### src/rtl/irrigation_state_controller_if.sv
// Sensor/level inputs and state/alarm outputs of the irrigation state controller.
// The master side drives the sensors and level; the slave side is the controller.
interface irrigation_state_controller_if;
    logic [1:0] water_box;
    logic       soil_dry;
    logic       air_dry;
    logic [1:0] state;
    logic       alarm;
    logic       dwell_done;

    modport master (
        output water_box, soil_dry, air_dry,
        input  state, alarm, dwell_done
    );

    modport slave (
        input  water_box, soil_dry, air_dry,
        output state, alarm, dwell_done
    );
endinterface

### src/rtl/irrigation_state_controller.sv
// Fill/drain FSM for the water-box stage: input sync, minimum dwell timer, demand-while-filling alarm.
// Define IRRIGATION_SENSOR_DEBOUNCE_EN to add a per-sensor debounce filter.
module irrigation_state_controller #(
    parameter int unsigned DEBOUNCE_CYCLES = 8,
    parameter int unsigned MIN_DWELL       = 16
) (
    input logic                          clock,
    input logic                          reset,
    irrigation_state_controller_if.slave bus
);
    typedef enum logic [1:0] {
        FILL     = 2'b00,
        STANDBY  = 2'b01,
        SPRINKLE = 2'b10,
        DRIP     = 2'b11
    } state_e;

    localparam logic [7:0] DWELL_MAX = 8'(MIN_DWELL);

    if (DEBOUNCE_CYCLES < 1 || DEBOUNCE_CYCLES > 255 || MIN_DWELL < 1 || MIN_DWELL > 255) begin : g_param_check
        $error("irrigation_state_controller: parameter out of range 1..255");
    end

    logic [1:0] wb_s1_q, wb_s2_q;
    logic [1:0] soil_sync_q, air_sync_q;   // bit 1 is the synchronized sample
    logic       soil_f, air_f;

    always_ff @(posedge clock or negedge reset) begin
        if (!reset) begin
            wb_s1_q     <= '0;
            wb_s2_q     <= '0;
            soil_sync_q <= '0;
            air_sync_q  <= '0;
        end else begin
            wb_s1_q     <= bus.water_box;
            wb_s2_q     <= wb_s1_q;
            soil_sync_q <= {soil_sync_q[0], bus.soil_dry};
            air_sync_q  <= {air_sync_q[0], bus.air_dry};
        end
    end

`ifdef IRRIGATION_SENSOR_DEBOUNCE_EN
    localparam logic [7:0] DEB_LAST = 8'(DEBOUNCE_CYCLES - 1);

    logic [7:0] soil_cnt_q, air_cnt_q;
    logic       soil_f_q, air_f_q;

    // Sensors are single bits, so the pending value is always the complement of the filtered one.
    always_ff @(posedge clock or negedge reset) begin
        if (!reset) begin
            soil_cnt_q <= '0;
            air_cnt_q  <= '0;
            soil_f_q   <= 1'b0;
            air_f_q    <= 1'b0;
        end else begin
            if (soil_sync_q[1] != soil_f_q) begin
                if (soil_cnt_q == DEB_LAST) begin
                    soil_f_q   <= soil_sync_q[1];
                    soil_cnt_q <= '0;
                end else begin
                    soil_cnt_q <= soil_cnt_q + 8'd1;
                end
            end else begin
                soil_cnt_q <= '0;
            end
            if (air_sync_q[1] != air_f_q) begin
                if (air_cnt_q == DEB_LAST) begin
                    air_f_q   <= air_sync_q[1];
                    air_cnt_q <= '0;
                end else begin
                    air_cnt_q <= air_cnt_q + 8'd1;
                end
            end else begin
                air_cnt_q <= '0;
            end
        end
    end

    assign soil_f = soil_f_q;
    assign air_f  = air_f_q;
`else
    assign soil_f = soil_sync_q[1];
    assign air_f  = air_sync_q[1];
`endif

    state_e     state_q, state_d;
    logic [7:0] dwell_q, dwell_d;
    logic       alarm_q, dwell_done_q;

    // Empty tank overrides every sensor condition; full tank only matters while filling.
    always_comb begin
        state_d = state_q;
        unique case (state_q)
            FILL:    if (wb_s2_q == 2'b11) state_d = STANDBY;
            STANDBY: begin
                if (wb_s2_q == 2'b00)            state_d = FILL;
                else if (soil_f && dwell_done_q) state_d = air_f ? SPRINKLE : DRIP;
            end
            default: begin
                if (wb_s2_q == 2'b00)             state_d = FILL;
                else if (!soil_f && dwell_done_q) state_d = STANDBY;
            end
        endcase
    end

    always_comb begin
        dwell_d = dwell_q;
        if (state_d != state_q)      dwell_d = '0;
        else if (dwell_q != DWELL_MAX) dwell_d = dwell_q + 8'd1;
    end

    always_ff @(posedge clock or negedge reset) begin
        if (!reset) begin
            state_q      <= FILL;
            dwell_q      <= '0;
            dwell_done_q <= 1'b0;
            alarm_q      <= 1'b0;
        end else begin
            state_q      <= state_d;
            dwell_q      <= dwell_d;
            dwell_done_q <= (dwell_d == DWELL_MAX);
            alarm_q      <= (state_d == FILL) && soil_f;
        end
    end

    assign bus.state      = state_q;
    assign bus.alarm      = alarm_q;
    assign bus.dwell_done = dwell_done_q;
endmodule
### src/flat_wrapper.sv
// flat-port wrapper written by rule: the top's interface ports become plain ports
module irrigation_state_controller_flat 
#(
    parameter int unsigned DEBOUNCE_CYCLES = 8,
    parameter int unsigned MIN_DWELL       = 16
)
  (clock, reset, bus_water_box, bus_soil_dry, bus_air_dry, bus_state, bus_alarm, bus_dwell_done);
  irrigation_state_controller_if bus_i ();
  input logic clock;
  input logic reset;
  input wire logic [$bits(bus_i.water_box)-1:0] bus_water_box;
  input wire logic [$bits(bus_i.soil_dry)-1:0] bus_soil_dry;
  input wire logic [$bits(bus_i.air_dry)-1:0] bus_air_dry;
  output wire logic [$bits(bus_i.state)-1:0] bus_state;
  output wire logic [$bits(bus_i.alarm)-1:0] bus_alarm;
  output wire logic [$bits(bus_i.dwell_done)-1:0] bus_dwell_done;
  assign bus_i.water_box = bus_water_box;
  assign bus_i.soil_dry = bus_soil_dry;
  assign bus_i.air_dry = bus_air_dry;
  assign bus_state = bus_i.state;
  assign bus_alarm = bus_i.alarm;
  assign bus_dwell_done = bus_i.dwell_done;
  irrigation_state_controller #(.DEBOUNCE_CYCLES(DEBOUNCE_CYCLES), .MIN_DWELL(MIN_DWELL)) u_core (.clock(clock), .reset(reset), .bus(bus_i));
endmodule
### config.mk
export PLATFORM = asap7
export DESIGN_NAME = irrigation_state_controller_flat
export DESIGN_NICKNAME = d
export VERILOG_FILES = /design/src/rtl/irrigation_state_controller_if.sv /design/src/rtl/irrigation_state_controller.sv /design/src/flat_wrapper.sv
export SDC_FILE = /design/constraint.sdc
export NUM_CORES = 1
export LEC_CHECK = 0
export BUFFER_PORTS_ARGS = -buffer_cell BUFx2_ASAP7_75t_R
export CAP_MARGIN = 20
export CORE_MARGIN = 1.5
export CORE_UTILIZATION = 55
export CORNER = WC
export CTS_CLUSTER_DIAMETER = 5
export CTS_CLUSTER_SIZE = 30
export DETAILED_ROUTE_END_ITERATION = 10
export PLACE_DENSITY = 0.82
export SKIP_CTS_REPAIR_TIMING = 1
export SYNTH_ARGS = -nofsm -noshare
export SYNTH_HDL_FRONTEND = slang
export SYNTH_SLANG_ARGS = --single-unit
### constraint.sdc
# times in ps, capacitances in fF
create_clock -name clock -period 445 [get_ports clock]
set_input_delay 66.75 -clock clock [delete_from_list [all_inputs] [get_ports clock]]
set_output_delay 66.75 -clock clock [all_outputs]
set_load 2 [all_outputs]
; ---- Yosys cells after proc, flatten, opt, wreduce, memory -nomap -nowiden
; Cells that the tools add are included.
; Widths: inputs -> output; s select.
[word_totals]
wordCells = 30
output_inout_bits = 4
input_bits = 6
regBits = 20
[classes]
n_addsub = 1
n_reduce_logical = 7
muxes = 9
n_eq_ne = 5
[op_table]
columns = op, count
row1 = $mux 8, 2
row2 = $mux 2, 5
row3 = $add 8x1->8 const B, 1
row4 = $eq 8x5->1 const B, 1
row5 = $ne 8x5->1 const B, 1
row6 = $logic_not 2->1, 3
row7 = $pmux 2 s2, 1
row8 = $logic_and 1x1->1, 3
row9 = $eq 2x1->1 const B, 1
row10 = $eq 2x2->1 const B, 1
row11 = $ne 2x2->1, 1
row12 = $logic_not 1->1, 1
row13 = $mux 1, 1

; ---- Longest topological paths before layout
; Gate-level depths: netlist of run 1.
[depth]
depth_word = 8
ltp_mapped = 6
ltp_nobuf = 5

; ---- Least setup slack after synthesis of run 1
; Ideal clock, no wire load.
[synth_path]
path_kind = reg-to-reg
start = register u_core.dwell_q[0]
end = register u_core.dwell_q[7]
required_time_ps = 411.3
path_stages_with_launch = 7
slack_ps = 28.2
setup_ps = 33.7
synth_period_minus_slack_ps = 416.8
arrival_ps = 383.1
path_cell_list = DFFASRHQNx1 -> BUFx6f -> OR4x2 -> OR3x1 -> OR2x2 -> XOR2x2 -> AND2x4
[synth_between]
elab_chain_len = 3
elab_cells_between_ends = 4
[synth_lines]
columns = element, line
row1 = "start, declared", irrigation_state_controller.sv:87  ; logic [7:0] dwell_q, dwell_d;
row2 = "start signal, assigned", irrigation_state_controller.sv:120  ; dwell_q <= dwell_d;
row3 = $add 8x1->8 / $ne 8x5->1 (equally long branches), irrigation_state_controller.sv:109  ; else if (dwell_q != DWELL_MAX) dwell_d = dwell_q + 8'd1;
row4 = $mux 8 *, irrigation_state_controller.sv:109
row5 = $mux 8 *, irrigation_state_controller.sv:108  ; if (state_d != state_q) dwell_d = '0;
row6 = named net u_core.dwell_d[7], irrigation_state_controller.sv:87
; The timed path passes the listed nets; every way through them passes the cells marked *.

; ---- Final worst setup path of run 1
[layout_path]
start = register u_core.soil_sync_q[1]
end = register u_core.dwell_done_q, in the netlist u_core.bus.dwell_done
[layout_between]
elab_chain_len = 8
elab_cells_between_ends = 11
[layout_lines]
columns = element, line
row1 = "start, declared", irrigation_state_controller.sv:25  ; logic [1:0] soil_sync_q, air_sync_q;
row2 = "start signal, assigned", irrigation_state_controller.sv:37  ; soil_sync_q <= {soil_sync_q[0], bus.soil_dry};
row3 = $logic_not 1->1, irrigation_state_controller.sv:101  ; else if (!soil_f && dwell_done_q) state_d = STANDBY;
row4 = $logic_and 1x1->1, irrigation_state_controller.sv:101
row5 = $mux 2, irrigation_state_controller.sv:101
row6 = $mux 2, irrigation_state_controller.sv:100  ; if (wb_s2_q == 2'b00) state_d = FILL;
row7 = $pmux 2 s2 *, irrigation_state_controller.sv:93  ; unique case (state_q)
row8 = $ne 2x2->1 *, irrigation_state_controller.sv:108
row9 = $mux 8 *, irrigation_state_controller.sv:108
row10 = $eq 8x5->1 *, irrigation_state_controller.sv:121  ; dwell_done_q <= (dwell_d == DWELL_MAX);
row11 = "end signal, assigned", irrigation_state_controller.sv:121
row12 = "end, declared", irrigation_state_controller.sv:88  ; logic alarm_q, dwell_done_q;
; Every way passes the cells marked *; elsewhere a longest branch is shown, timed or not.

==> impl_metrics.tcl, run 1 <==
set metrics [dict create \
    cts.reportedPaths.clkPinSlew_ps 47 \
    core_area_um2 22.06 \
    criticalPathCategory "reg -> reg" \
    syn_to_final_growth_pct 23.12 \
    cellLeakagePower_nw 138.9 \
    antenna-diode-count 0 \
    relSlewSlack 0.6011 \
    overflow 0 \
    grt_first_pass_wirelength_um 306 \
    site_rows 17 \
    timing.final.crit_share 0.9108 \
    hold_violations 0 \
    initial_utilization 0.5862 \
    route.layer.m2.wl_um 69 \
    synthMostInstantiatedCell "DFFASRHQNx1_ASAP7_75t_R" \
    clock_sinks 20 \
    multiInputGateArea_um2 4.578 \
    share_of_async_settable_or_async_resettable_flops_after_synthesis 1.000 \
    number_of_buffers_created_by_cts 3 \
    drtAntennaViolNets 0 \
    cts_htree_levels 1 \
    final_net_count 122 \
    tritoncts "done" \
    routed-wl-m3_um 102 \
    routed_via_density 5.392 \
    r2r_setup_slack_ps 40 \
    grt_pass1_vias 705 \
    cts_root_buffer "BUFx2_ASAP7_75t_R" \
    clk_path_buf_depth 2 \
    worst-path-max-fanout 9 \
    sequential_cell_area_um2 7.582 \
    timing.final.crit_period_ps 405.3 \
    yosys_warnings 1 \
    final_setup_vio_count 0 \
    finalClockSkew_ps 5.712 \
    synth_cells 78 \
    outcome "finished clean" \
    yosys_register_bits 20 \
    maxClockFrequency_mhz 2467 \
    die_extent_in_x_um 7.849 \
    hold_slack_ps 8.785 \
    postLayoutCoreUtil 0.7217 \
    timing.max_cap.violations 0 \
    grt_usage 0.04050 \
    count_of_buffers_inserted_at_the_top_level_ports 9 \
    die_y_um 7.849 \
    route.final.wire_length_um 191 \
    placement.cell_area_um2 15.41 \
    holdCritPathClass "in -> async" \
    grt_max_degree 21 \
    setup.worst_path.end_class "flip-flop" \
    final_area_um2 15.92 \
    yosys.cell_types.count 25 \
    proportion_of_synthesized_chip_area_in_sequential_cells 0.5862 \
    synth_largest_type_area_fraction 0.5862 \
    synth_commonest_cells "DFFASRHQNx1_ASAP7_75t_R, INVx1_ASAP7_75t_R, AND3x1_ASAP7_75t_R" \
    area_of_the_die_um2 61.61 \
    initialDrtViolationCount 19 \
    avgSynthCellArea_um2 0.1658 \
    worst_path_arrival_ps 444 \
    avgRoutedWirePerCell_um 1.291 \
    yosys-top-cells-area "DFFASRHQNx1_ASAP7_75t_R, AND3x1_ASAP7_75t_R, NAND2x1_ASAP7_75t_R" \
    setup_tns_ps 0 \
    m4_wirelength_um 15 \
    vias 798 \
    layout-drive-gt1-share 0.2719 \
    peakVddDrop_uv 2833 \
    hpwl_um 148.5 \
    netlist_area_um2 12.93 \
    power.density_cell_area_nw_per_um2 5037 \
    timing.critical_path.required_ps 484 \
    max_slew.worst_pin.slew_ps 127.6 \
    drc_errors 0 \
    layout_fillers 116 \
    drt_pre_antenna_iters 3 \
    yosys_most_used_dff "DFFASRHQNx1_ASAP7_75t_R" \
    clkLatencyLatePin_ps 66 \
    drv_slew 0 \
    gp_routability_congestion 0.4914 \
    io-pin-count 10 \
    startpoint_type "flip-flop" \
    synth_top_area_cell "DFFASRHQNx1_ASAP7_75t_R" \
    setup_repair_after_global_routing_missed_its_margin "no" \
]
logic make-up (layout without fill, tap and decap cells):
family / Yosys count / count (layout) / synth area share
flops: 20 / 20 / 0.5862
buf+inv: 13 / 30 / 0.05637
other cells: 1 / 20 / 0.003382
xor+xnor: 3 / 3 / 0.03720
simple gates: 32 / 32 / 0.2356
compound gates: 9 / 9 / 0.08117
critical path: stages, from the launching register on:
cell and delay [ps]:
DFFASRHQNx1_ASAP7_75t_R 112, INVx1_ASAP7_75t_R 31, AO32x1_ASAP7_75t_R 59, OAI22x1_ASAP7_75t_R 25, AND4x1_ASAP7_75t_R 89, AND4x1_ASAP7_75t_R 60
registers in the layout, summed over array words and instances, names as in the netlist:
name / count
u_core.air_sync_q: 2
u_core.bus.state: 2
u_core.wb_s1_q: 2
u_core.wb_s2_q: 2
u_core.dwell_q: 8
u_core.bus.dwell_done: 1
u_core.soil_sync_q: 2
u_core.bus.alarm: 1
cells in the final DEF, fill, tap and decap left out, types with 2 or more instances in the layout:
cell | synthesis | final
NOR2x1_ASAP7_75t_R | 2 | 2
DFFASRHQNx1_ASAP7_75t_R | 20 | 20
BUFx2_ASAP7_75t_R | 2 | 20
OAI21x1_ASAP7_75t_R | 2 | 2
OR3x1_ASAP7_75t_R | 3 | 3
AND3x1_ASAP7_75t_R | 8 | 8
INVx1_ASAP7_75t_R | 10 | 10
XOR2x2_ASAP7_75t_R | 2 | 2
TIEHIx1_ASAP7_75t_R | 1 | 20
AND4x1_ASAP7_75t_R | 4 | 4
AND2x2_ASAP7_75t_R | 3 | 3
OR2x2_ASAP7_75t_R | 2 | 2
AO21x1_ASAP7_75t_R | 2 | 2
NAND2x1_ASAP7_75t_R | 6 | 6
metal layers:
metal / up-vias / share of wire / global-route usage
M1: 311 / - / -
M2: 442 / 0.36 / 0.08032
M3: 38 / 0.53 / 0.08225
M4: 7 / 0.079 / 0.01858
M5: 0 / 0.021 / 0.01749
M6: 0 / 0 / 0
M7: - / 0 / 0
final timing paths:
| path | start | to | depth (start not counted) |
|---|---|---|---|
| worst max-delay path | u_core.soil_sync_q[1] | u_core.bus.dwell_done | 5 |
| worst min-delay path | reset | u_core.soil_sync_q[0] | 1 |
| worst max register to register | u_core.soil_sync_q[1] | u_core.bus.dwell_done | 5 |
| worst min register to register | u_core.soil_sync_q[0] | u_core.soil_sync_q[1] | 1 |
| max in group asynchronous | reset | u_core.dwell_q[2] | 1 |
| min in group clock | bus_water_box[0] | u_core.wb_s1_q[0] | 2 |
metrics by stage:
step	instances	setup WS [ps]	total power, W
3_5_place_dp	141	50.04	0.00006403
4_1_cts	144	44.58	0.00008041
3_3_place_gp	141	51.98	0.00006375
5_1_grt	148	31.17	0.00008367
2_1_floorplan	97	28.22	0.00006028
6_report	148	39.71	0.00008020
power by group:
part           total (W)  internal [W]  switching [W]  leakage, nW
Sequential     0.0000390     0.0000357     0.00000327         43.7
Clock          0.0000165    0.00000546      0.0000111         2.83
Combinational  0.0000247     0.0000120      0.0000126         92.4
Total          0.0000802     0.0000531      0.0000269          139
final cells by class:
| cell class | count | area share |
|---|---|---|
| clock buffer | 3 | 0.01374 |
| inverter | 10 | 0.02747 |
| multi-input combinational | 44 | 0.2875 |
| sequential | 20 | 0.4762 |
| tap | 34 | 0.06227 |
| tie | 20 | 0.05494 |
| timing repair buffer | 17 | 0.07784 |
Power figures use the tool's default switching activity.
==> run 2: changes to the inputs <==
--- a/config.mk
+++ b/config.mk
@@ -5,15 +5,14 @@
 export SDC_FILE = /design/constraint.sdc
 export NUM_CORES = 1
 export LEC_CHECK = 0
-export BUFFER_PORTS_ARGS = -buffer_cell BUFx2_ASAP7_75t_R
-export CAP_MARGIN = 20
 export CORE_MARGIN = 1.5
-export CORE_UTILIZATION = 55
+export CORE_UTILIZATION = 45
 export CORNER = WC
 export CTS_CLUSTER_DIAMETER = 5
 export CTS_CLUSTER_SIZE = 30
 export DETAILED_ROUTE_END_ITERATION = 10
-export PLACE_DENSITY = 0.82
+export DONT_BUFFER_PORTS = 1
+export PLACE_DENSITY = 0.67
 export SKIP_CTS_REPAIR_TIMING = 1
 export SYNTH_ARGS = -nofsm -noshare
 export SYNTH_HDL_FRONTEND = slang
==> run 2 against run 1 <==
  * Die area increased by 13%
  * Routed wire length decreased by 2.6%
  * Power increased by 7.9%
  * Final area increased by 0.46%
  * Non-clock buffer count decreased by 3
  * Sequential share of layout area decreased by 0.22 points
  * Clock-buffer cell count increased by 1
  * Critical path type unchanged
  * Critical endpoint unchanged
==> impl_metrics.tcl, run 2 (synthesis gave the netlist of run 1 again) <==
set metrics [dict create \
    holdCritPathClass "in -> async" \
    hpwl_um 136.2 \
    largest_stage_delay_on_the_critical_path_ps 115 \
    sequential_cell_area_um2 7.582 \
    cp_top_family "simple AND/OR/NAND/NOR gates" \
    drv_slew 0 \
    grt_pass1_vias 736 \
    grt_most_used_layer "M2" \
    timing.max_cap.violations 0 \
    grt_usage 0.03568 \
    cts_root_buffer "BUFx2_ASAP7_75t_R" \
    drt_pre_antenna_iters 3 \
    setup_repair_after_global_routing_missed_its_margin "no" \
    worst_path_arrival_ps 447 \
    tritoncts "done" \
    setup.worst_path.end_class "flip-flop" \
    postLayoutSetupSlackWorst_ps 38.88 \
    vias 772 \
    syn_to_final_growth_pct 23.68 \
    clk_path_buf_depth 2 \
    area_of_the_die_um2 69.89 \
    path_common_cell "AND4x1_ASAP7_75t_R" \
    grt_max_degree 21 \
    clock_sinks 20 \
    worst-path-max-fanout 9 \
    cts_htree_levels 1 \
    die_extent_in_x_um 8.360 \
    hold_violations 0 \
    setup_tns_ps 0 \
    timing.critical_path.buf_inv 1 \
    final_area_um2 15.99 \
    r2r_setup_slack_ps 39 \
    clkLatencyLatePin_ps 67 \
    core_area_um2 27.43 \
    dp_slack_ps 43.67 \
    layout-drive-gt1-share 0.2589 \
    layout.cells.most_common_list "DFFASRHQNx1_ASAP7_75t_R, TIEHIx1_ASAP7_75t_R, BUFx2_ASAP7_75t_R" \
    layout_fillers 148 \
    largest_register_ffs 8 \
    initial_utilization 0.4715 \
    drc_errors 0 \
    count_of_buffers_inserted_at_the_top_level_ports 0 \
    crit_chain "INVx1 > AO32x1 > OAI22x1 > AND4x1 > AND4x1" \
    final_net_count 119 \
    timing.final.crit_share 0.9126 \
    routed_via_density 5.147 \
    rr_startpoint "u_core.soil_sync_q[1]" \
    overflow 0 \
    r2r_end "u_core.bus.dwell_done" \
    finalClockSkew_ps 6.329 \
    antenna-diode-count 0 \
    power.density_cell_area_nw_per_um2 5412 \
    relSlewSlack 0.5934 \
    io-pin-count 10 \
    startpoint_type "flip-flop" \
    final_setup_vio_count 0 \
    die_y_um 8.360 \
    grt_first_pass_wirelength_um 318 \
    multiInputGateArea_um2 4.578 \
    outcome "finished clean" \
    timing.critical_path.required_ps 486 \
    route.final.wire_length_um 186 \
    maxClockFrequency_mhz 2462 \
    r2r.worst_path.cells 5 \
    gp_routability_congestion 0.4782 \
    criticalPathCategory "reg -> reg" \
    cpMaxStageDelayCell "DFFASRHQNx1_ASAP7_75t_R" \
    cts.reportedPaths.clkPinSlew_ps 51 \
    peakVddDrop_uv 3037 \
    grtUsagem4 0.01847 \
    critical_path.startpoint "u_core.soil_sync_q[1]" \
    global_route.usage.m2 0.07089 \
    initialDrtViolationCount 10 \
    timing.final.crit_period_ps 406.1 \
    drtAntennaViolNets 0 \
    number_of_buffers_created_by_cts 3 \
    max_slew.worst_pin.slew_ps 130.1 \
    max_flop_register "u_core.dwell_q" \
    cellLeakagePower_nw 136.5 \
    grt.m3_usage 0.06923 \
    placement.cell_area_um2 14.94 \
    avgRoutedWirePerCell_um 1.240 \
    site_rows 19 \
]
[run 2: layout make-up]
type / instances / area share
Sequential cell: 20 / 0.4740
Clock buffer: 4 / 0.02461
Timing Repair Buffer: 14 / 0.06381
Multi-Input combinational cell: 44 / 0.2862
Tap cell: 38 / 0.06928
Inverter: 10 / 0.02735
Tie cell: 20 / 0.05469
[run 2: report_power, final]
group | total, W | switching (W) | internal (W)
combinational | 0.0000244 | 0.0000125 | 0.0000118
clock | 0.0000233 | 0.0000120 | 0.0000113
sequential | 0.0000389 | 0.00000319 | 0.0000356
total | 0.0000866 | 0.0000277 | 0.0000588
[run 2: worst max path at each step]
stage / slack (ps) / endpoint / cells after the start
2_1_floorplan: 28 / u_core.dwell_q[7] / 6
3_5_place_dp: 44 / u_core.bus.dwell_done / 4
4_1_cts: 39 / u_core.bus.dwell_done / 5
6_report: 39 / u_core.bus.dwell_done / 5
5_1_grt: 20 / u_core.bus.dwell_done / 5
3_3_place_gp: 44 / u_core.bus.dwell_done / 4
[run 2: stage by stage]
step                 power (W)  hold WS (ps)  std cells    util
finish              0.00008657         7.148        150  0.5832
global route        0.00008980         6.759        150  0.5832
detailed placement  0.00006224         39.03        137  0.5449
global placement    0.00006227         39.07        137  0.5449
CTS                 0.00008501        -45.76        141  0.5593
floorplan           0.00006028         38.50         97       -
[run 2: per-layer routing]
layer  up-vias  routed length, um
M7           -                  0
M6           0                  0
M5           0                  8
M4           8                 15
M3          27                 93
M2         431                 70
M1         306                  -
